===== src/rtl/ms_data_arb_pkg.sv =====
// Shared types and widths for the multi-channel data-bus arbiter family.
package ms_arb_pkg;

  localparam int CAddrW = 32;
  localparam int CDataW = 64;
  localparam int CSizeW = 4;

  typedef enum logic [1:0] {
    ArbIdle = 2'd0,
    ArbBus  = 2'd1,
    ArbAck  = 2'd2
  } arbState_e;

  // Channel index width; a single channel still needs one bit.
  function automatic int idxWidth(input int n);
    return (n > 1) ? $clog2(n) : 1;
  endfunction

endpackage


===== src/rtl/ms_data_arb_if.sv =====
// Requester-side and downstream-bus signals of the arbiter, bundled per instance.
interface ms_data_arb_if
  import ms_arb_pkg::*;
#(
  parameter int CChCnt = 3
) ();

  logic [CChCnt*CAddrW-1:0] AReqAddr;
  logic [CChCnt*CDataW-1:0] AReqMosi;
  logic [CChCnt*CSizeW-1:0] AReqWrSize;
  logic [CChCnt*CSizeW-1:0] AReqRdSize;
  logic [CChCnt-1:0]        AReqLock;
  logic [CChCnt-1:0]        AReqAck;
  logic [CDataW-1:0]        AReqMiso;

  logic [CAddrW-1:0]        ABusAddr;
  logic [CDataW-1:0]        ABusMosi;
  logic [CSizeW-1:0]        ABusWrSize;
  logic [CSizeW-1:0]        ABusRdSize;
  logic [CDataW-1:0]        ABusMiso;
  logic                     ABusBusy;

  logic [CChCnt-1:0]        AGrant;

  modport master (
    input  AReqAddr, AReqMosi, AReqWrSize, AReqRdSize, AReqLock,
    input  ABusMiso, ABusBusy,
    output AReqAck, AReqMiso,
    output ABusAddr, ABusMosi, ABusWrSize, ABusRdSize,
    output AGrant
  );

  modport slave (
    output AReqAddr, AReqMosi, AReqWrSize, AReqRdSize, AReqLock,
    output ABusMiso, ABusBusy,
    input  AReqAck, AReqMiso,
    input  ABusAddr, ABusMosi, ABusWrSize, ABusRdSize,
    input  AGrant
  );

endinterface


===== src/rtl/ms_data_arb_rr_pick.sv =====
// Combinational one-hot picker: round-robin from startIdx, or fixed lowest-index priority.
module ms_rr_pick
  import ms_arb_pkg::*;
#(
  parameter int CChCnt = 3,
  parameter int CIdxW  = idxWidth(CChCnt)
) (
  input  logic [CChCnt-1:0] req,
  input  logic [CIdxW-1:0]  startIdx,
  input  logic              fixedMode,
  output logic [CChCnt-1:0] gnt,
  output logic [CIdxW-1:0]  gntIdx,
  output logic              gntValid
);

  int unsigned idx;

  always_comb begin
    gnt      = '0;
    gntIdx   = '0;
    gntValid = 1'b0;
    idx      = 0;
    for (int unsigned k = 0; k < CChCnt; k++) begin
      idx = k;
      if (!fixedMode) begin
        idx = idx + 32'(startIdx);
        if (idx >= CChCnt) idx = idx - CChCnt;
      end
      if (!gntValid && req[idx]) begin
        gnt[idx] = 1'b1;
        gntIdx   = CIdxW'(idx);
        gntValid = 1'b1;
      end
    end
  end

endmodule


===== src/rtl/ms_data_arb.sv =====
// Multi-channel request arbiter forwarding one registered transfer at a time downstream.
module ms_data_arb
  import ms_arb_pkg::*;
#(
  parameter int CChCnt     = 3,
  parameter int CFixedPrio = 0
) (
  input  logic           AClkH,
  input  logic           AResetHN,
  input  logic           AClkHEn,
  ms_data_arb_if.master  arbIf
);

  localparam int               CIdxW    = idxWidth(CChCnt);
  localparam logic [CIdxW-1:0] CLastIdx = CIdxW'(CChCnt - 1);

  arbState_e          state;
  logic [CIdxW-1:0]   rrPtr;
  logic [CIdxW-1:0]   grantIdx;
  logic [CIdxW-1:0]   lockCh;
  logic               lockActive;
  logic [CChCnt-1:0]  grant;
  logic [CChCnt-1:0]  ack;
  logic [CDataW-1:0]  miso;
  logic [CAddrW-1:0]  busAddr;
  logic [CDataW-1:0]  busMosi;
  logic [CSizeW-1:0]  busWr;
  logic [CSizeW-1:0]  busRd;

  logic [CChCnt-1:0]  pend;
  logic [CChCnt-1:0]  lockMask;
  logic [CChCnt-1:0]  pickReq;
  logic [CChCnt-1:0]  pickGnt;
  logic [CIdxW-1:0]   pickIdx;
  logic [CIdxW-1:0]   startIdx;
  logic               pickValid;
  logic               lockEff;

  logic [CAddrW-1:0]  selAddr;
  logic [CDataW-1:0]  selMosi;
  logic [CSizeW-1:0]  selWr;
  logic [CSizeW-1:0]  selRd;

  always_comb begin
    pend = '0;
    for (int unsigned i = 0; i < CChCnt; i++) begin
      pend[i] = (|arbIf.AReqWrSize[i*CSizeW +: CSizeW]) |
                (|arbIf.AReqRdSize[i*CSizeW +: CSizeW]);
    end
  end

  // A held lock restricts the search to its owner; it stops holding once the owner
  // is idle with the lock bit low, and the normal search runs in that same cycle.
  always_comb begin
    lockMask         = '0;
    lockMask[lockCh] = 1'b1;
    lockEff  = lockActive && (pend[lockCh] || arbIf.AReqLock[lockCh]);
    pickReq  = lockEff ? (pend & lockMask) : pend;
    startIdx = (rrPtr == CLastIdx) ? '0 : rrPtr + 1'b1;
  end

  ms_rr_pick #(
    .CChCnt (CChCnt),
    .CIdxW  (CIdxW)
  ) uPick (
    .req       (pickReq),
    .startIdx  (startIdx),
    .fixedMode (CFixedPrio != 0),
    .gnt       (pickGnt),
    .gntIdx    (pickIdx),
    .gntValid  (pickValid)
  );

  always_comb begin
    selAddr = arbIf.AReqAddr  [32'(pickIdx)*CAddrW +: CAddrW];
    selMosi = arbIf.AReqMosi  [32'(pickIdx)*CDataW +: CDataW];
    selWr   = arbIf.AReqWrSize[32'(pickIdx)*CSizeW +: CSizeW];
    selRd   = arbIf.AReqRdSize[32'(pickIdx)*CSizeW +: CSizeW];
  end

  always_ff @(posedge AClkH or negedge AResetHN) begin
    if (!AResetHN) begin
      state      <= ArbIdle;
      rrPtr      <= CLastIdx;
      grantIdx   <= '0;
      lockCh     <= '0;
      lockActive <= 1'b0;
      grant      <= '0;
      ack        <= '0;
      miso       <= '0;
      busAddr    <= '0;
      busMosi    <= '0;
      busWr      <= '0;
      busRd      <= '0;
    end else if (AClkHEn) begin
      case (state)
        ArbIdle: begin
          if (lockActive && !lockEff) lockActive <= 1'b0;
          if (pickValid) begin
            state    <= ArbBus;
            grant    <= pickGnt;
            grantIdx <= pickIdx;
            if (CFixedPrio == 0) rrPtr <= pickIdx;
            busAddr  <= selAddr;
            busMosi  <= selMosi;
            busWr    <= selWr;
            busRd    <= selRd;
          end
        end
        ArbBus: begin
          if (!arbIf.ABusBusy) begin
            state   <= ArbAck;
            miso    <= arbIf.ABusMiso;
            ack     <= grant;
            busAddr <= '0;
            busMosi <= '0;
            busWr   <= '0;
            busRd   <= '0;
          end
        end
        ArbAck: begin
          state      <= ArbIdle;
          ack        <= '0;
          grant      <= '0;
          lockActive <= arbIf.AReqLock[grantIdx];
          lockCh     <= grantIdx;
        end
        default: state <= ArbIdle;
      endcase
    end
  end

  assign arbIf.AGrant     = grant;
  assign arbIf.AReqAck    = ack;
  assign arbIf.AReqMiso   = miso;
  assign arbIf.ABusAddr   = busAddr;
  assign arbIf.ABusMosi   = busMosi;
  assign arbIf.ABusWrSize = busWr;
  assign arbIf.ABusRdSize = busRd;

endmodule


===== src/flat_wrapper.sv =====
// flat-port wrapper written by rule: the top's interface ports become plain ports
module ms_data_arb_flat import ms_arb_pkg::*;
#(
  parameter int CChCnt     = 3,
  parameter int CFixedPrio = 0
)
  (AClkH, AResetHN, AClkHEn, arbIf_AReqAddr, arbIf_AReqMosi, arbIf_AReqWrSize, arbIf_AReqRdSize, arbIf_AReqLock, arbIf_ABusMiso, arbIf_ABusBusy, arbIf_AReqAck, arbIf_AReqMiso, arbIf_ABusAddr, arbIf_ABusMosi, arbIf_ABusWrSize, arbIf_ABusRdSize, arbIf_AGrant);
  ms_data_arb_if #(.CChCnt(CChCnt)) arbIf_i ();
  input  logic AClkH;
  input  logic AResetHN;
  input  logic AClkHEn;
  input wire logic [$bits(arbIf_i.AReqAddr)-1:0] arbIf_AReqAddr;
  input wire logic [$bits(arbIf_i.AReqMosi)-1:0] arbIf_AReqMosi;
  input wire logic [$bits(arbIf_i.AReqWrSize)-1:0] arbIf_AReqWrSize;
  input wire logic [$bits(arbIf_i.AReqRdSize)-1:0] arbIf_AReqRdSize;
  input wire logic [$bits(arbIf_i.AReqLock)-1:0] arbIf_AReqLock;
  input wire logic [$bits(arbIf_i.ABusMiso)-1:0] arbIf_ABusMiso;
  input wire logic [$bits(arbIf_i.ABusBusy)-1:0] arbIf_ABusBusy;
  output wire logic [$bits(arbIf_i.AReqAck)-1:0] arbIf_AReqAck;
  output wire logic [$bits(arbIf_i.AReqMiso)-1:0] arbIf_AReqMiso;
  output wire logic [$bits(arbIf_i.ABusAddr)-1:0] arbIf_ABusAddr;
  output wire logic [$bits(arbIf_i.ABusMosi)-1:0] arbIf_ABusMosi;
  output wire logic [$bits(arbIf_i.ABusWrSize)-1:0] arbIf_ABusWrSize;
  output wire logic [$bits(arbIf_i.ABusRdSize)-1:0] arbIf_ABusRdSize;
  output wire logic [$bits(arbIf_i.AGrant)-1:0] arbIf_AGrant;
  assign arbIf_i.AReqAddr = arbIf_AReqAddr;
  assign arbIf_i.AReqMosi = arbIf_AReqMosi;
  assign arbIf_i.AReqWrSize = arbIf_AReqWrSize;
  assign arbIf_i.AReqRdSize = arbIf_AReqRdSize;
  assign arbIf_i.AReqLock = arbIf_AReqLock;
  assign arbIf_i.ABusMiso = arbIf_ABusMiso;
  assign arbIf_i.ABusBusy = arbIf_ABusBusy;
  assign arbIf_AReqAck = arbIf_i.AReqAck;
  assign arbIf_AReqMiso = arbIf_i.AReqMiso;
  assign arbIf_ABusAddr = arbIf_i.ABusAddr;
  assign arbIf_ABusMosi = arbIf_i.ABusMosi;
  assign arbIf_ABusWrSize = arbIf_i.ABusWrSize;
  assign arbIf_ABusRdSize = arbIf_i.ABusRdSize;
  assign arbIf_AGrant = arbIf_i.AGrant;
  ms_data_arb #(.CChCnt(CChCnt), .CFixedPrio(CFixedPrio)) u_core (.AClkH(AClkH), .AResetHN(AResetHN), .AClkHEn(AClkHEn), .arbIf(arbIf_i));
endmodule

===== config.mk =====
export PLATFORM = asap7
export DESIGN_NAME = ms_data_arb_flat
export DESIGN_NICKNAME = d
export VERILOG_FILES = /design/src/rtl/ms_data_arb_pkg.sv /design/src/rtl/ms_data_arb_if.sv /design/src/rtl/ms_data_arb_rr_pick.sv /design/src/rtl/ms_data_arb.sv /design/src/flat_wrapper.sv
export SDC_FILE = /design/constraint.sdc
export NUM_CORES = 1
export LEC_CHECK = 0
export BUFFER_PORTS_ARGS = -buffer_cell BUFx4_ASAP7_75t_R
export CORE_MARGIN = 1
export CORE_UTILIZATION = 37
export CORNER = TC
export DETAILED_ROUTE_END_ITERATION = 10
export GPL_TIMING_DRIVEN = 0
export PLACE_DENSITY_LB_ADDON = 0.05
export SETUP_SLACK_MARGIN = 40.0
export SYNTH_ARGS = -nofsm -noshare
export SYNTH_HDL_FRONTEND = slang
export SYNTH_SLANG_ARGS = --single-unit

===== constraint.sdc =====
# times in ps, capacitances in fF
create_clock -name AClkH -period 770 [get_ports AClkH]
set_clock_uncertainty 5 [all_clocks]
set_input_delay 0 -clock AClkH [delete_from_list [all_inputs] [get_ports AClkH]]
set_output_delay 0 -clock AClkH [all_outputs]
set_load 2 [all_outputs]

### Word level (Yosys, flattened, before mapping)

Index checks and enable logic that the tools add are counted.

| storage, ports and cells | value |
|---|---|
| flip-flop bits (word level) | 183 |
| word-level logic and storage cells | 131 |
| input bits | 383 |

| cells by class | value |
|---|---|
| reductions and logical operators | 30 |
| muxes and demuxes | 54 |
| eq/ne operators | 6 |
| bitwise gates (word level) | 7 |
| order comparisons | 12 |
| shift operators | 4 |
| $add $sub $neg | 6 |

Operators with widths:

| operator | count |
|---|---|
| 192-bit by 9-bit indexed part select with 64-bit output | 1 |
| 32-bit two-way mux | 5 |
| 64-bit two-way mux | 2 |
| 64-bit case mux with 2 select lines | 1 |
| 32-bit by 1-bit >= comparator with 1-bit output (second input constant) | 3 |
| 32-bit by 3-bit < comparator with 1-bit output (second input constant) | 3 |
| 96-bit by 8-bit indexed part select with 32-bit output | 1 |
| 32-bit case mux with 2 select lines | 1 |
| 4-bit OR reduction | 6 |
| 12-bit by 5-bit indexed part select with 4-bit output | 2 |
| 3-bit two-way mux | 6 |
| 3-bit AND reduction | 6 |
| 4-bit case mux with 2 select lines | 2 |
| 1-bit two-way mux | 14 |
| 1-bit binary-select mux with 2-bit select | 6 |
| 2-bit two-way mux | 6 |
| 4-bit two-way mux | 3 |
| 3-bit case mux with 2 select lines | 2 |
| 1-bit demux with 2-bit select | 4 |
| 1-bit logical AND | 8 |
| 3-bit by 2-bit subtractor with 4-bit output (second input constant) | 2 |
| 3-bit by 2-bit >= comparator with 1-bit output (second input constant) | 2 |
| 2-bit by 3-bit < comparator with 1-bit output (second input constant) | 2 |
| 3-bit bitwise OR | 2 |
| other kinds (21) | 29 |

### Depth between registers and ports, before layout

Gate-level depths: netlist (run 1).

| depth | value |
|---|---|
| word-level depth | 19 |
| depth in mapped cells | 9 |
| mapped depth without buffers | 7 |

### By module

Synthesis (run 1) repeated with hierarchy kept, for this count alone.

| second synthesis, totals | value |
|---|---|
| cells, all modules | 1,073 |
| area, all modules | 149.620 um^2 |

By module, submodules not included:

| module | area an instance (um^2) | instances | seq. area each (um^2) | cells each |
|---|---|---|---|---|
| ms_data_arb | 148.060 | 1 | 68.993 | 1,056 |
| ms_rr_pick | 1.560 | 1 | 0.000 | 17 |

### Worst setup path after synthesis (run 1)

Ideal clock, no wire load.

| timing path | value |
|---|---|
| path kind | flip-flop to flip-flop |
| start | register u_core.lockCh[0] |
| end | register u_core.busAddr[31] (netlist: u_core.arbIf.ABusAddr[31]) |
| path buffers | 2 |
| cell stages (with the launch flop) | 10 |
| library setup time | 21.7 ps |
| arrival time | 348.5 ps |
| required time | 743.3 ps |
| slack | 394.8 ps |
| clock period less this slack | 375.2 ps |
| cell sequence | DFFASRHQNx1 -> INVx1 -> OR5x1 -> AOI211x1 -> OA21x2 -> AO221x1 -> BUFx6f -> BUFx2 -> AO221x1 -> AO32x1 |

| between the ends | value |
|---|---|
| longest elaborated chain between the ends | 18 |
| elaborated cells on any way between the ends | 34 |
| classes of those cells | order compare: 2; eq/ne: 1; shift: 1; mux: 21; bitwise: 1; reduce/logical: 8 |

RTL lines:

| element | line | text |
|---|---|---|
| start: declaration | ms_data_arb.sv:20 | `logic [CIdxW-1:0] lockCh;` |
| start signal: assignment | ms_data_arb.sv:126 | `lockCh <= grantIdx;` |
| 2-bit by 3-bit < comparator with 1-bit output (not written as such) / 2-bit by 1-bit >= comparator with 1-bit output (equally long branches) | ms_data_arb.sv:56 | `lockMask[lockCh] = 1'b1;` |
| 1-bit logical AND (not written as such) | ms_data_arb.sv:56 |  |
| 1-bit two-way mux (not written as such) | ms_data_arb.sv:56 |  |
| 1-bit demux with 2-bit select | ms_data_arb.sv:56 |  |
| 3-bit bitwise AND | ms_data_arb.sv:58 | `pickReq = lockEff ? (pend & lockMask) : pend;` |
| 3-bit two-way mux * | ms_data_arb.sv:58 |  |
| 1-bit binary-select mux with 2-bit select | ms_data_arb_rr_pick.sv:29 | `if (!gntValid && req[idx]) begin` |
| 1-bit two-way mux (not written as such) | ms_data_arb_rr_pick.sv:29 |  |
| [... 2 more ...] | - |  |
| 1-bit logical AND | ms_data_arb_rr_pick.sv:29 |  |
| 1-bit two-way mux | ms_data_arb_rr_pick.sv:29 |  |
| 1-bit logical NOT | ms_data_arb_rr_pick.sv:29 |  |
| 1-bit logical AND | ms_data_arb_rr_pick.sv:29 |  |
| 2-bit two-way mux | ms_data_arb_rr_pick.sv:29 |  |
| 96-bit by 8-bit indexed part select with 32-bit output | ms_data_arb.sv:75 | `selAddr = arbIf.AReqAddr [32'(pickIdx)*CAddrW +: CAddrW];` |
| 32-bit two-way mux | ms_data_arb.sv:99 | `if (pickValid) begin` |
| 32-bit case mux with 2 select lines | ms_data_arb.sv:96 | `case (state)` |
| end signal: assignment | ms_data_arb.sv:104 | `busAddr <= selAddr;` |
| end: declaration | ms_data_arb.sv:25 | `logic [CAddrW-1:0] busAddr;` |

Every way passes the cells marked *; elsewhere a longest branch is shown, timed or not. The select of a mux whose other input is x is not followed.
A chain may end at the register's enable or synchronous reset.

### Final worst setup path (run 1)

| timing path | value |
|---|---|
| start | register u_core.lockCh[0] |
| end | register u_core.busMosi[48] (netlist: u_core.arbIf.ABusMosi[48]) |

| between the ends | value |
|---|---|
| longest elaborated chain between the ends | 18 |
| elaborated cells on any way between the ends | 34 |
| classes of those cells | order compare: 2; eq/ne: 1; shift: 1; mux: 21; bitwise: 1; reduce/logical: 8 |

RTL lines:

| element | line | text |
|---|---|---|
| 2-bit by 3-bit < comparator with 1-bit output (not written as such) / 2-bit by 1-bit >= comparator with 1-bit output (equally long branches) | ms_data_arb.sv:56 |  |
| 1-bit logical AND (not written as such) | ms_data_arb.sv:56 |  |
| 1-bit two-way mux (not written as such) | ms_data_arb.sv:56 |  |
| 1-bit demux with 2-bit select | ms_data_arb.sv:56 |  |
| 3-bit bitwise AND | ms_data_arb.sv:58 |  |
| 3-bit two-way mux * | ms_data_arb.sv:58 |  |
| 1-bit binary-select mux with 2-bit select | ms_data_arb_rr_pick.sv:29 |  |
| 1-bit two-way mux (not written as such) | ms_data_arb_rr_pick.sv:29 |  |
| [... 2 more ...] | - |  |
| 1-bit logical AND | ms_data_arb_rr_pick.sv:29 |  |
| 1-bit two-way mux | ms_data_arb_rr_pick.sv:29 |  |
| 1-bit logical NOT | ms_data_arb_rr_pick.sv:29 |  |
| 1-bit logical AND | ms_data_arb_rr_pick.sv:29 |  |
| 2-bit two-way mux | ms_data_arb_rr_pick.sv:29 |  |
| 192-bit by 9-bit indexed part select with 64-bit output | ms_data_arb.sv:76 | `selMosi = arbIf.AReqMosi [32'(pickIdx)*CDataW +: CDataW];` |
| 64-bit two-way mux | ms_data_arb.sv:99 |  |
| 64-bit case mux with 2 select lines | ms_data_arb.sv:96 |  |
| end signal: assignment | ms_data_arb.sv:105 | `busMosi <= selMosi;` |
| end: declaration | ms_data_arb.sv:26 | `logic [CDataW-1:0] busMosi;` |

Marks and branches as above.

==> impl_summary.md, run 1 <==
Hold path
The worst hold path passes through 4 cells. The class of the tightest hold or removal check is primary input to flip-flop.

CTS
The number of clock sinks is 182. The number of instances resized during post-cts repair is 0. Once the clock tree was built, the setup fixing pass inserted 0 buffers. Clock-pin slew was measured on the worst setup and hold paths at 20 ps.

The count of H-tree levels built during CTS is 4. The later pin in the worst-skew pair is clocked with a latency of 89 ps. TritonCTS built the clock tree. Buffers inserted during clock tree synthesis total 17. The clock passes through at most 2 buffers. CTS placed an instance of BUFx4_ASAP7_75t_R at the clock tree root.

Setup path
The slowest stage of the critical path belongs to the cell DFFASRHQNx1_ASAP7_75t_R. The number of buffers and inverters on the critical path is 5. The required time of the critical path is 835 ps.

The critical path class is flip-flop to flip-flop. In this run the worst setup path terminates at u_core.arbIf.ABusMosi[48]$_DFFE_PN0P_. The critical path's top delay family is compound AO/OA/AOI/OAI gates. The endpoint identified for the worst register-to-register timing path is u_core.arbIf.ABusMosi[48]$_DFFE_PN0P_. The source of the critical timing path is u_core.lockCh[0]$_DFFE_PN0P_.

The number of cells on the critical path is 11. The type of element capturing the critical path is a flip-flop. The beginning of the worst register-to-register path is u_core.lockCh[0]$_DFFE_PN0P_. For this run, the slowest stage of the critical path takes 76 ps. Data on the critical path arrives at its endpoint at 539 ps.

The highest net fanout along the worst path is 10. STA classifies the critical path startpoint as a flip-flop. Counting cells, the worst reg-to-reg path comes to 11. Walking the worst path, the cells encountered are INVx1, OR5x1, AOI211x1, OA21x2, AO221x1, BUFx6f, BUFx2, AO221x1, BUFx2, AO32x1, BUFx2. The cell that appears most often on the critical path is BUFx2_ASAP7_75t_R.

The worst register-to-register path has a setup slack of 296 ps.

STA
Setup violations remaining at the end of the flow were counted as 0. The maximum frequency from static timing analysis is 2108 MHz. Headroom to the max-slew limit came out at 49.07%. Setup repair after global routing left no endpoint under its margin. The minimum hold slack is -18.27 ps. The share of the cycle needed by the critical path after routing is 61.62%. At the pin with the least slew margin, the transition time is 163.0 ps.

The final-layout setup total negative slack is 0 ps. The number of hold-slack violations in the final timing report is 11. The count of final max-slew check failures is 0.

The clock period could shrink to 474.4 ps.

Placed design
The final RePlAce weighted congestion is 0.5838. The count of input and output buffers is 556. The final HPWL from detailed placement is 4317 um. Counting tap cells, the placed design contains a total of 1977 instances.

Pwr
The proportion of total power due to net switching is 36.55%. The worst voltage drop across the vdd grid is 2.180 mV. The net switching component of the power is 0.0008097 W. The combinational cell fraction of total power is 68.4%. The leakage power is 240.9 nW. The relative contribution of sequential cells to total power is 21.5%. Power spread over the standard cell area amounts to 7663 nW/um^2. The internal power component is 0.001405 W. The clock network burns 10.2% of the power.

Layout
Relative to the synthesized area, the layout overhead comes to 93.65%. Of the cells placed in the final design, the portion with a size suffix greater than 1 is 64.35%. The number of antenna diodes is 0. The post-route non-filler standard cell count is 2894. In the final design database the tool counted 3117 nets.

Floorplan
The core region area is 400.3 sq um. Pin placement for this block handled 557 I/O pins. The width of the die is 22.09 um.

The number of cell rows is 74. The starting density of the core is 37.30%. The die boundary height is 22.09 um. The overall die area is 487.8 sq um.

Run
The tool flagged a number of max-cap violations equal to 0.

Status
The final reports fail on hold timing. The run finished, with violations left.

Global route
The all-layer global routing usage is 14.21%. The pin count of the biggest net entering global routing is 60. The number of global-route vias before repair is 15440.

After global routing the overflow that remains totals 0. The wire length of the first global-routing pass is 8542 um.

Route
The detailed router finished its first iteration with 607 violations. The M4 wirelength from detailed routing is 921 um. The DRC violations left is 0. The post-detailed-route via-to-cell ratio is 6.449. The count of nets left with antenna violations once routing finished came out at 0. The detailed router placed 18660 vias in this run. The wire length per cell after detailed routing is 2.169 um. The routed wire length is 6276 um.

The routed wire length on M3 is 2961 um. The routed length on M2 is 1935 um. For this run, the detailed router's first-pass iteration total came to 4.

Yosys
The number of different library cells used by synthesis comes to 27. The register area share after synthesis is 46.22%. The average instance in the mapped netlist occupies 0.1371 sq um. The number of instances in the synthesized netlist is 1089. The synthesized design contains 182 register bits.

The total of warnings raised by yosys is 1. The mapped cell area is 149.3 sq um.
layout make-up:
class,count,area [sq um]
Timing Repair Buffer,1445,122.7
Fill cell,2021,111.2
Sequential cell,182,68.99
Multi-Input combinational cell,617,64.31
Inverter,185,8.092
Tie cell,182,7.961
Buffer,104,7.844
Tap cell,148,4.316
Clock buffer,22,4.068
Clock inverter,9,0.8456
power by group through the flow:
stage / registers, W / clock network (W) / logic (W)
CTS: 0.000476 / 0.000227 / 0.00130
detailed placement: 0.000482 / 0 / 0.00113
floorplan: 0.000477 / 0 / 0.000745
global route: 0.000482 / 0.000236 / 0.00157
global placement: 0.000482 / 0 / 0.00113
finish: 0.000476 / 0.000225 / 0.00151
per-layer routing:
metal / track usage, % / share of wire [%] / vias to the layer above
M1: - / - / 6978
M3: 26.25 / 47 / 1684
M7: 0 / 0 / -
M5: 7.806 / 7.3 / 0
M6: 0 / 0 / 0
M2: 28.75 / 31 / 9646
M4: 7.926 / 15 / 355
timing repair:
action,4_1_cts,5_1_grt
hold buffers,403,483
hold endpoints to repair,316,109
endpoints found under the setup margin,0,0
placed cells by master (no fill, tap or decap):
cell type / count
AO32x1_ASAP7_75t_R: 106
AND3x1_ASAP7_75t_R: 3
BUFx24_ASAP7_75t_R: 3
INVx3_ASAP7_75t_R: 2
AOI21x1_ASAP7_75t_R: 1
BUFx2_ASAP7_75t_R: 982
OA211x2_ASAP7_75t_R: 4
INVx5_ASAP7_75t_R: 2
OA21x2_ASAP7_75t_R: 6
INVx1_ASAP7_75t_R: 185
AO21x1_ASAP7_75t_R: 78
AO221x1_ASAP7_75t_R: 105
INVx4_ASAP7_75t_R: 3
BUFx6f_ASAP7_75t_R: 2
AOI22x1_ASAP7_75t_R: 2
INVx6_ASAP7_75t_R: 2
OR2x2_ASAP7_75t_R: 6
AOI211x1_ASAP7_75t_R: 2
DFFASRHQNx1_ASAP7_75t_R: 182
OA22x2_ASAP7_75t_R: 1
OAI22x1_ASAP7_75t_R: 4
BUFx10_ASAP7_75t_R: 17
OR4x1_ASAP7_75t_R: 6
AND4x1_ASAP7_75t_R: 2
BUFx3_ASAP7_75t_R: 8
BUFx5_ASAP7_75t_R: 1
OAI21x1_ASAP7_75t_R: 4
AND2x2_ASAP7_75t_R: 169
NAND2x1_ASAP7_75t_R: 2
TIEHIx1_ASAP7_75t_R: 182
BUFx8_ASAP7_75t_R: 2
NOR2x1_ASAP7_75t_R: 4
OR3x1_ASAP7_75t_R: 110
BUFx4_ASAP7_75t_R: 556
AO32x2_ASAP7_75t_R: 1
OR5x1_ASAP7_75t_R: 1
kinds of logic (layout without fill, tap and decap cells):
kind of cell    Yosys count  in the layout  share of synthesized area [%]
flops                   182            182                          46.22
buf+inv                 289           1765                          10.67
simple gates            303            303                          17.85
other cells               1            182                        0.02930
compound gates          314            314                          25.23
worst register-to-register path, delay by kind of cell (launching register included):
kind,cells,stage delay [ps]
flops,1,76
buf+inv,5,129
compound gates,5,186
simple gates,1,57
cells in the mapped netlist (all sizes together):
library cell | n | share of area, %
OA211 | 4 | 0.31
OAI22 | 4 | 0.39
OAI21 | 4 | 0.31
AO32 | 107 | 8.4
NOR2 | 4 | 0.23
OA21 | 6 | 0.41
DFFASRHQN | 182 | 46
AOI22 | 2 | 0.20
AND3 | 3 | 0.18
AO221 | 105 | 10
INV | 185 | 5.4
AND4 | 2 | 0.14
AOI211 | 2 | 0.23
OR3 | 110 | 6.4
OR5 | 1 | 0.078
AOI21 | 1 | 0.078
AND2 | 169 | 9.9
NAND2 | 2 | 0.12
OR4 | 6 | 0.41
AO21 | 78 | 4.6
BUF | 104 | 5.3
OA22 | 1 | 0.098
OR2 | 6 | 0.35
TIEHI | 1 | 0.029
registers in the layout, summed over array words and instances (netlist names):
signal,count
u_core.lockCh,2
u_core.arbIf.ABusRdSize,4
u_core.arbIf.AReqMiso,64
u_core.arbIf.AReqAck,3
u_core.state,2
u_core.grantIdx,2
u_core.arbIf.ABusMosi,64
u_core.arbIf.ABusAddr,32
u_core.lockActive,1
u_core.rrPtr,1
u_core.arbIf.AGrant,3
u_core.arbIf.ABusWrSize,4
how the worst min path moves through the flow:
| stage | from | slack, ps | endpoint |
|---|---|---|---|
| 2_1_floorplan | AResetHN | -32 | u_core.rrPtr[1]$_DFFE_PN1P_ |
| 3_3_place_gp | AClkHEn | 17 | u_core.state[0]$_DFFE_PN0P_ |
| 3_5_place_dp | AResetHN | 4 | u_core.arbIf.AReqMiso[57]$_DFFE_PN0P_ |
| 4_1_cts | arbIf_AReqMosi[35] | -43 | u_core.arbIf.ABusMosi[35]$_DFFE_PN0P_ |
| 5_1_grt | arbIf_AReqMosi[14] | -25 | u_core.arbIf.ABusMosi[14]$_DFFE_PN0P_ |
| 6_report | arbIf_AReqRdSize[10] | -18 | u_core.arbIf.ABusRdSize[2]$_DFFE_PN0P_ |
metrics by stage:
| stage | total power, W | cell area (sq um) | worst slack, ps | utilization [%] |
|---|---|---|---|---|
| 5_1_grt | 0.002291 | 289.1 | 282.5 | 72.22 |
| 4_1_cts | 0.001998 | 253.9 | 310.7 | 63.43 |
| 2_1_floorplan | 0.001222 | 157.2 | 394.8 | - |
| 3_3_place_gp | 0.001612 | 218.3 | 332.0 | 54.53 |
| 6_report | 0.002215 | 289.1 | 295.6 | 72.22 |
| 3_5_place_dp | 0.001615 | 219.6 | 330.6 | 54.86 |
Note: power is estimated with default switching activity, not from simulation.
==> inputs of run 2 (changes only) <==
- ABC_AREA: not set -> 1
- clock period: 770 -> 480 ps (I/O delays scaled with it)
==> run 2 against run 1 <==
Against the previous run:
- the flow still finishes with violations (hold timing)
- clock-buffer cell count fell by 1
- critical endpoint is now u_core.arbIf.ABusMosi[9]$_DFFE_PN0P_
- sequential cell count did not move
- critical path type unchanged
- largest power group unchanged
- synthesized area rose by 25%
- sequential power rose by 72%
- global-route usage fell by 1.7 points
- combinational power rose by 120%
- synthesized cell count rose by 42%
==> impl_summary.md, run 2 <==
Route
The DRC violations left is 0. Dividing the detail-routed wire length by the instance count gives 2.057 um. The final route contains 21590 vias. The routed design has 7422 um of wire. In this run the remaining antenna-violating nets after routing total 0.

After detailed routing, the number of vias per cell comes to 5.983. The routed length on M2 is 2385 um. The routed wire length on M3 is 3737 um. The first detailed-routing pass ran for 4 iterations. The count of routing violations after the opening detailed-route iteration is 259.

The M4 wirelength from detailed routing is 816 um.

Floorplan
The die covers 599.5 sq um. The floorplan has 82 rows. The initial utilization of the core area, before any placement, comes to 37.70%.

The core region area is 496.2 sq um. Pin placement for this block handled 557 I/O pins. The die boundary height is 24.48 um. The width of the die is 24.48 um.

Yosys
Of the total synthesized cell area, the portion taken by full adders, half adders and majority gates is 0%. The number of distinct standard cells referenced by the synthesized netlist is 30. The total of warnings raised by yosys is 1. In the post-synthesis netlist, the biggest area contributors are DFFASRHQNx1_ASAP7_75t_R 37%, AOI21x1_ASAP7_75t_R 14%, OAI21x1_ASAP7_75t_R 14%.

After synthesis, the largest area contributor takes up 36.88% of total cell area. After Yosys synthesis, and, or, nand and nor cells account for 17.51% of the synthesized area. The synthesized area per cell is 0.1213 sq um. The share of flip-flops with an asynchronous set or reset is 100.0%. The share of the synthesized area in compound gates (AO/OA/AOI/OAI) is 31.41%. Summing the areas of all xor and xnor instances in the mapped netlist gives 0% of the synthesized area. In the post-synthesis netlist, the cell with the most instances is INVx1_ASAP7_75t_R. The synthesis-stage register bit count is 182. The post-synthesis cell type with the largest combined area is DFFASRHQNx1_ASAP7_75t_R.

In the synthesized netlist, the cells that appear most often are 401 x INVx1_ASAP7_75t_R, 219 x AOI21x1_ASAP7_75t_R, 217 x OAI21x1_ASAP7_75t_R. By area, the combinational part of the netlist is dominated by compound AO/OA/AOI/OAI gates. The top flip-flop cell by instance count after synthesis is DFFASRHQNx1_ASAP7_75t_R. The number of instances in the synthesized netlist is 1542. The synthesized netlist occupies a cell area of 187.1 sq um.

The register area share after synthesis is 36.88%.

Pwr
The final total power is 0.004675 W. The worst voltage drop across the vdd grid is 5.735 mV. The leakage power is 292.4 nW.

The cell area power density is 13250 nW/um^2.

CTS
The later-pin clock latency in the skew report is 80 ps. The longest clock path from root to sink contains 2 buffers. TritonCTS built the clock tree. Clock-pin slew was measured on the worst setup and hold paths at 14 ps. The number of buffers created by CTS is 17. The root buffer cell chosen for the clock tree is BUFx8_ASAP7_75t_R. The count of H-tree levels built during CTS is 4. The number of clock sinks is 182.

STA
At the pin with the least slew margin, the transition time is 133.4 ps. Setup repair after global routing could not meet its margin everywhere. The minimum hold slack is -4.733 ps. The time the worst path needs with I/O delays and setup is 461.3 ps. The share of the cycle needed by the critical path after routing is 96.10%. The relative slew slack is 58.30%.

For this run, the top clock speed supported by timing is 2168 MHz. Setup violations remaining at the end of the flow were counted as 0. The count of final max-slew check failures is 0.

The number of hold-slack violations in the final timing report is 47.

Setup path
The required time of the critical path is 533 ps. The cell with the largest stage delay on the worst path is DFFASRHQNx1_ASAP7_75t_R. Setup slack on the worst reg-to-reg path comes out at 19 ps. Walking the worst path, the cells encountered are BUFx3, BUFx6f, AND2x4, OAI21x1, NAND2x2, OAI21x1, NAND2x2, AOI21x1, NOR2x1, NAND2x1, NOR2x1, AOI21x1, NAND2x2, BUFx4f, BUFx6f, AOI21x1, AOI21x1, OAI21x1. The endpoint of the lowest-slack register-to-register path is u_core.arbIf.ABusMosi[9]$_DFFE_PN0P_. For the worst setup path, the data arrival time is 514 ps.

The startpoint identified for the worst register-to-register timing path is u_core.lockCh[0]$_DFFE_PN0P_. In this design, the critical path's most frequently occurring cell is AOI21x1_ASAP7_75t_R. For this run, the slowest stage of the critical path takes 60 ps. The worst setup path is launched from a flip-flop. The most critical setup path has its startpoint at u_core.lockCh[0]$_DFFE_PN0P_. Of all nets on the critical path, the largest fanout is 10. The critical path in this run is classified as flip-flop to flip-flop.

STA classifies the critical path endpoint as a flip-flop. Counting cells, the worst reg-to-reg path comes to 18.

Hold path
The min-delay analysis places its worst path in the category primary input to flip-flop. The path with the worst hold slack has its endpoint at u_core.arbIf.ABusMosi[26]$_DFFE_PN0P_. The worst hold path begins at arbIf_AReqMosi[154].

The number of instances on the worst hold path is 6.

Placed design
Buffers placed on the I/O ports in this run total 556. Once detailed placement completed, the half-perimeter wirelength came to 4684 um. The cell area after placement is 257.9 sq um. The final RePlAce weighted congestion is 0.5794.

Global route
The pin count of the biggest net entering global routing is 65. The number of global-route vias before repair came to 17960. The total global routing overflow is 0.

Global routing consumed, over all layers together, 12.50% of the routing resources. The wire length of the first global-routing pass is 9330 um.

Layout
The number of antenna diodes is 0. The final instance area is 352.7 sq um. The total number of nets in the final design is 3817. In the final layout, the share of cells above drive strength 1 is 57.88%.

Leaving out fill and tap cells, the most frequent cell in the layout is BUFx2_ASAP7_75t_R. The layout overhead on the synthesized area is 88.57%. In the layout the commonest cells are 1145 x BUFx2_ASAP7_75t_R, 555 x BUFx4_ASAP7_75t_R, 401 x INVx1_ASAP7_75t_R, 219 x AOI21x1_ASAP7_75t_R, 217 x OAI21x1_ASAP7_75t_R.

Run
The number of violations of the max-capacitance limit is 0.

Status
The run finished, with violations left. The final reports fail on hold timing.
-- run 2: kinds of logic (layout without fill, tap and decap cells) --
| kind of cell | Yosys count | after routing |
|---|---|---|
| simple gates | 340 | 340 |
| other cells | 1 | 182 |
| buf+inv | 498 | 2220 |
| compound gates | 521 | 521 |
| flops | 182 | 182 |
-- run 2: worst max path at each step --
stage,endpoint,slack (ps),depth (start not counted)
global route,u_core.arbIf.ABusMosi[16]$_DFFE_PN0P_,4,19
floorplan,u_core.arbIf.ABusMosi[25]$_DFFE_PN0P_,35,17
CTS,u_core.arbIf.ABusMosi[52]$_DFFE_PN0P_,29,18
detailed placement,u_core.arbIf.ABusMosi[57]$_DFFE_PN0P_,-19,17
finish,u_core.arbIf.ABusMosi[9]$_DFFE_PN0P_,19,18
global placement,u_core.arbIf.ABusMosi[57]$_DFFE_PN0P_,-19,17
-- run 2: where the power goes --
group	internal, W	total (W)	leakage (nW)	switching [W]
registers	0.000717	0.000820	30.3	0.000103
logic	0.00158	0.00339	252	0.00181
clock network	0.000270	0.000465	10.3	0.000195
-- run 2: layer usage --
layer  up-vias  global-route usage (%)  part of all wire [%]
M5           2                   5.876                   6.5
M4         381                   5.088                    11
M1        8282                       -                     -
M2       11430                   25.70                    32
M3        1495                   24.88                    50
M6           0                       0                     0
M7           -                       0                     0
-- run 2: metrics by stage --
| stage | instances | utilization, % | setup WS, ps | setup TNS (ps) |
|---|---|---|---|---|
| after floorplan | 1723 | - | 34.66 | 0 |
| after detailed placement | 2445 | 51.98 | -19.46 | -728.6 |
| after global placement | 2443 | 51.80 | -19.26 | -636.5 |
| final | 3609 | 71.09 | 18.74 | 0 |
| after global routing | 3609 | 71.09 | 4.115 | 0 |
| after CTS | 3003 | 61.93 | 29.26 | 0 |
-- run 2: final cells by class --
cell class	count	area, sq um
Timing Repair Buffer	1692	142.7
Clock inverter	9	0.8602
Buffer	96	11.47
Inverter	402	17.61
Clock buffer	21	5.934
Tap cell	164	4.782
Fill cell	2291	143.4
Multi-Input combinational cell	861	92.47
Sequential cell	182	68.99
Tie cell	182	7.961
-- run 2: what timing repair did --
action	in CTS	in global routing
pin swaps	11	7
hold buffers	502	602
setup buffers	17	2
hold endpoints to repair	242	168
setup endpoints to repair	110	110
cloned	9	2
-- run 2: worst max-delay path, delay by kind of cell, from the launching register on --
family / cells / cell delay (ps)
flip-flops: 1 / 60
buffers and inverters: 4 / 103
AO/OA/AOI/OAI: 7 / 134
AND/OR/NAND/NOR: 7 / 126
==> inputs of run 3 (changes only) <==
- clock period: 480 -> 490 ps (I/O delays scaled with it)
==> run 3 against run 2 <==
Against the previous run:
- the flow still finishes with violations (hold timing)
- sequential cell count did not move
- non-clock buffer count rose by 2
- clock-buffer cell count fell by 2
==> impl_summary.md, run 3 (synthesized netlist as in run 2, its figures left out) <==
CTS
Counting along the longest clock path gives a buffer depth of 2. The H-tree was split into 4 levels. The library cell used as clock root buffer is BUFx8_ASAP7_75t_R. The number of buffers created by CTS is 17. After clock tree synthesis, the clock-pin slew on the worst setup and hold paths is 15 ps.

The later pin in the worst-skew pair is clocked with a latency of 83 ps. TritonCTS built the clock tree. The number of clock sinks is 182.

Layout
In the layout the commonest cells are 1149 x BUFx2_ASAP7_75t_R, 555 x BUFx4_ASAP7_75t_R, 401 x INVx1_ASAP7_75t_R, 219 x AOI21x1_ASAP7_75t_R, 217 x OAI21x1_ASAP7_75t_R. The number of antenna diodes is 0. The layout overhead on the synthesized area is 89.04%. Cells with a size suffix above 1 make up 57.52% of the layout. Leaving out fill and tap cells, the most frequent cell in the layout is BUFx2_ASAP7_75t_R. The finished layout holds 3613 standard cells, fillers aside.

For this run, the post-layout net count is 3819. The final instance area is 353.6 sq um.

Global route
Entering global routing, the biggest net connects 77 pins. The number of global-route vias before repair is 17690. The first global-routing pass estimated 9363 um of wire.

The all-layer global routing usage is 12.68%. Global routing finished with a remaining overflow of 0.

Floorplan
The die is 24.48 um wide. The number of top-level design ports is 557. The die boundary height is 24.48 um. The initial utilization of the core area, before any placement, comes to 37.70%. The floorplan has 82 rows. The core region area is 496.2 sq um. The die covers 599.5 sq um.

Setup path
The arrival time of the worst setup path is 521 ps. Data on the critical path is required at its endpoint by 544 ps. The worst setup path is captured at a flip-flop. Tracing the worst setup path back leads to its startpoint at u_core.lockCh[0]$_DFFE_PN0P_. In this run the worst path has a maximum fanout of 10.

The worst register-to-register path begins at u_core.lockCh[0]$_DFFE_PN0P_. The slack of the worst reg-to-reg path is 24 ps. The endpoint of the lowest-slack register-to-register path is u_core.arbIf.ABusMosi[55]$_DFFE_PN0P_. By startpoint and endpoint, the worst setup path is classified as flip-flop to flip-flop. The startpoint type of the worst setup path is a flip-flop. The end point of the critical path is u_core.arbIf.ABusMosi[55]$_DFFE_PN0P_. For the worst flop-to-flop path, the logic depth is 18.

Status
The flow ran to the end, but the final reports show violations. The checks that failed: hold timing.

Placed design
The final HPWL from detailed placement is 4722 um. The count of input and output buffers is 556. Including well taps, the total number of placed cells is 2445.

The cell area after placement is 257.4 sq um. At the end of routability-driven placement, the weighted congestion stood at 0.5811. At the placement stage, the worst setup path has a slack of -14.65 ps.

Pwr
The leakage power is 291.8 nW. The worst voltage drop across the vdd grid is 5.525 mV. Power spread over the standard cell area amounts to 12980 nW/um^2.

STA
Across all hold checks on the routed design, the worst slack comes to -31.88 ps. Dividing the final minimum period by the clock period gives 95.14%. The number of hold-slack violations in the final timing report is 96. The transition time at the pin with the least slew margin is 209.6 ps. The final-layout setup total negative slack is 0 ps. The count of final max-slew check failures was 0. Setup repair after global routing could not meet its margin everywhere.

Timing would allow up to 2145 MHz. Measured against its own limit, the worst slew margin works out to 34.51%. The final count of negative-setup-slack endpoints is 0. The worst path meets setup with 23.79 ps of slack.

The worst path in the final design needs a cycle of 466.2 ps, including I/O delays and setup.

Run
The number of violations of the max-capacitance limit is 0.

Route
The routed wire length is 7354 um. The DRC violations left is 0. Across all layers, the routed design uses 21500 vias. The number of antenna-violating nets in the routed design is 0. The post-detailed-route via-to-cell ratio is 5.949.

The count of routing violations after the opening detailed-route iteration is 207. Dividing the detail-routed wire length by the instance count gives 2.035 um. The first-pass detailed-route iteration total is 4.

Hold path
The class of the tightest hold or removal check is primary input to flip-flop.
-- run 3: cell types whose count changed in the layout (fill, tap and decap cells not counted), sizes merged --
cell,previous run,this run
CKINVDC,0,7
INV,411,408
-- run 3: critical path, cell delays in order, from the launching register on --
cell and delay, ps:
DFFASRHQNx1_ASAP7_75t_R 62, BUFx3_ASAP7_75t_R 28, BUFx3_ASAP7_75t_R 20, AND2x4_ASAP7_75t_R 18, OAI21x1_ASAP7_75t_R 11, NAND2x2_ASAP7_75t_R 16, OAI21x1_ASAP7_75t_R 30, NAND2x2_ASAP7_75t_R 21
AOI21x1_ASAP7_75t_R 28, NOR2x1_ASAP7_75t_R 18, NAND2x1_ASAP7_75t_R 15, NOR2x1_ASAP7_75t_R 15, AOI21x1_ASAP7_75t_R 25, NAND2x2_ASAP7_75t_R 23, BUFx12f_ASAP7_75t_R 27, BUFx12f_ASAP7_75t_R 26
AOI21x1_ASAP7_75t_R 15, AOI21x1_ASAP7_75t_R 14, OAI21x1_ASAP7_75t_R 14
-- run 3: layout make-up --
| class | count | area, sq um |
|---|---|---|
| Buffer | 96 | 11.69 |
| Clock buffer | 19 | 5.555 |
| Clock inverter | 13 | 3.003 |
| Fill cell | 2417 | 142.5 |
| Inverter | 402 | 17.61 |
| Multi-Input combinational cell | 861 | 91.62 |
| Sequential cell | 182 | 68.99 |
| Tap cell | 164 | 4.782 |
| Tie cell | 182 | 7.961 |
| Timing Repair Buffer | 1694 | 142.4 |
-- run 3: how the worst min path moves through the flow --
stage	startpoint	end	slack (ps)	cells after the start
global route	arbIf_AReqWrSize[4]	u_core.arbIf.ABusWrSize[0]$_DFFE_PN0P_	-34	5
floorplan	AResetHN	u_core.rrPtr[1]$_DFFE_PN1P_	-32	0
CTS	arbIf_AReqAddr[59]	u_core.arbIf.ABusAddr[27]$_DFFE_PN0P_	-46	5
global placement	arbIf_ABusMiso[7]	u_core.arbIf.AReqMiso[7]$_DFFE_PN0P_	27	2
detailed placement	AResetHN	u_core.arbIf.ABusMosi[12]$_DFFE_PN0P_	-1	1
finish	arbIf_AReqWrSize[4]	u_core.arbIf.ABusWrSize[0]$_DFFE_PN0P_	-32	5
-- run 3: metrics by stage --
stage	utilization, %	power, W
2_1_floorplan	-	0.002861
6_report	71.27	0.004589
4_1_cts	61.99	0.004402
3_3_place_gp	51.70	0.003560
3_5_place_dp	51.88	0.003578
5_1_grt	71.27	0.004756
-- run 3: what timing repair did --
action	4_1_cts	5_1_grt
cloned	7	4
setup buffers	17	2
hold buffers	502	604
gates resized for setup	81	29
endpoints found under the hold margin	363	169
setup endpoints to repair	110	107
pin swaps	11	10
-- run 3: power breakdown --
part           internal [W]  leakage (nW)  switching (W)
registers          0.000702          30.3       0.000100
logic               0.00155           251        0.00176
clock network      0.000260          10.7       0.000216
total               0.00251           292        0.00208
-- run 3: layer usage --
layer  vias up  routed length [um]  track usage (%)
M7           -                   2                0
M6           2                   0                0
M5           2                 513            6.612
M4         386                 856            5.826
M3        1495                3589            24.32
M2       11320                2391            25.96
M1        8288                   -                -
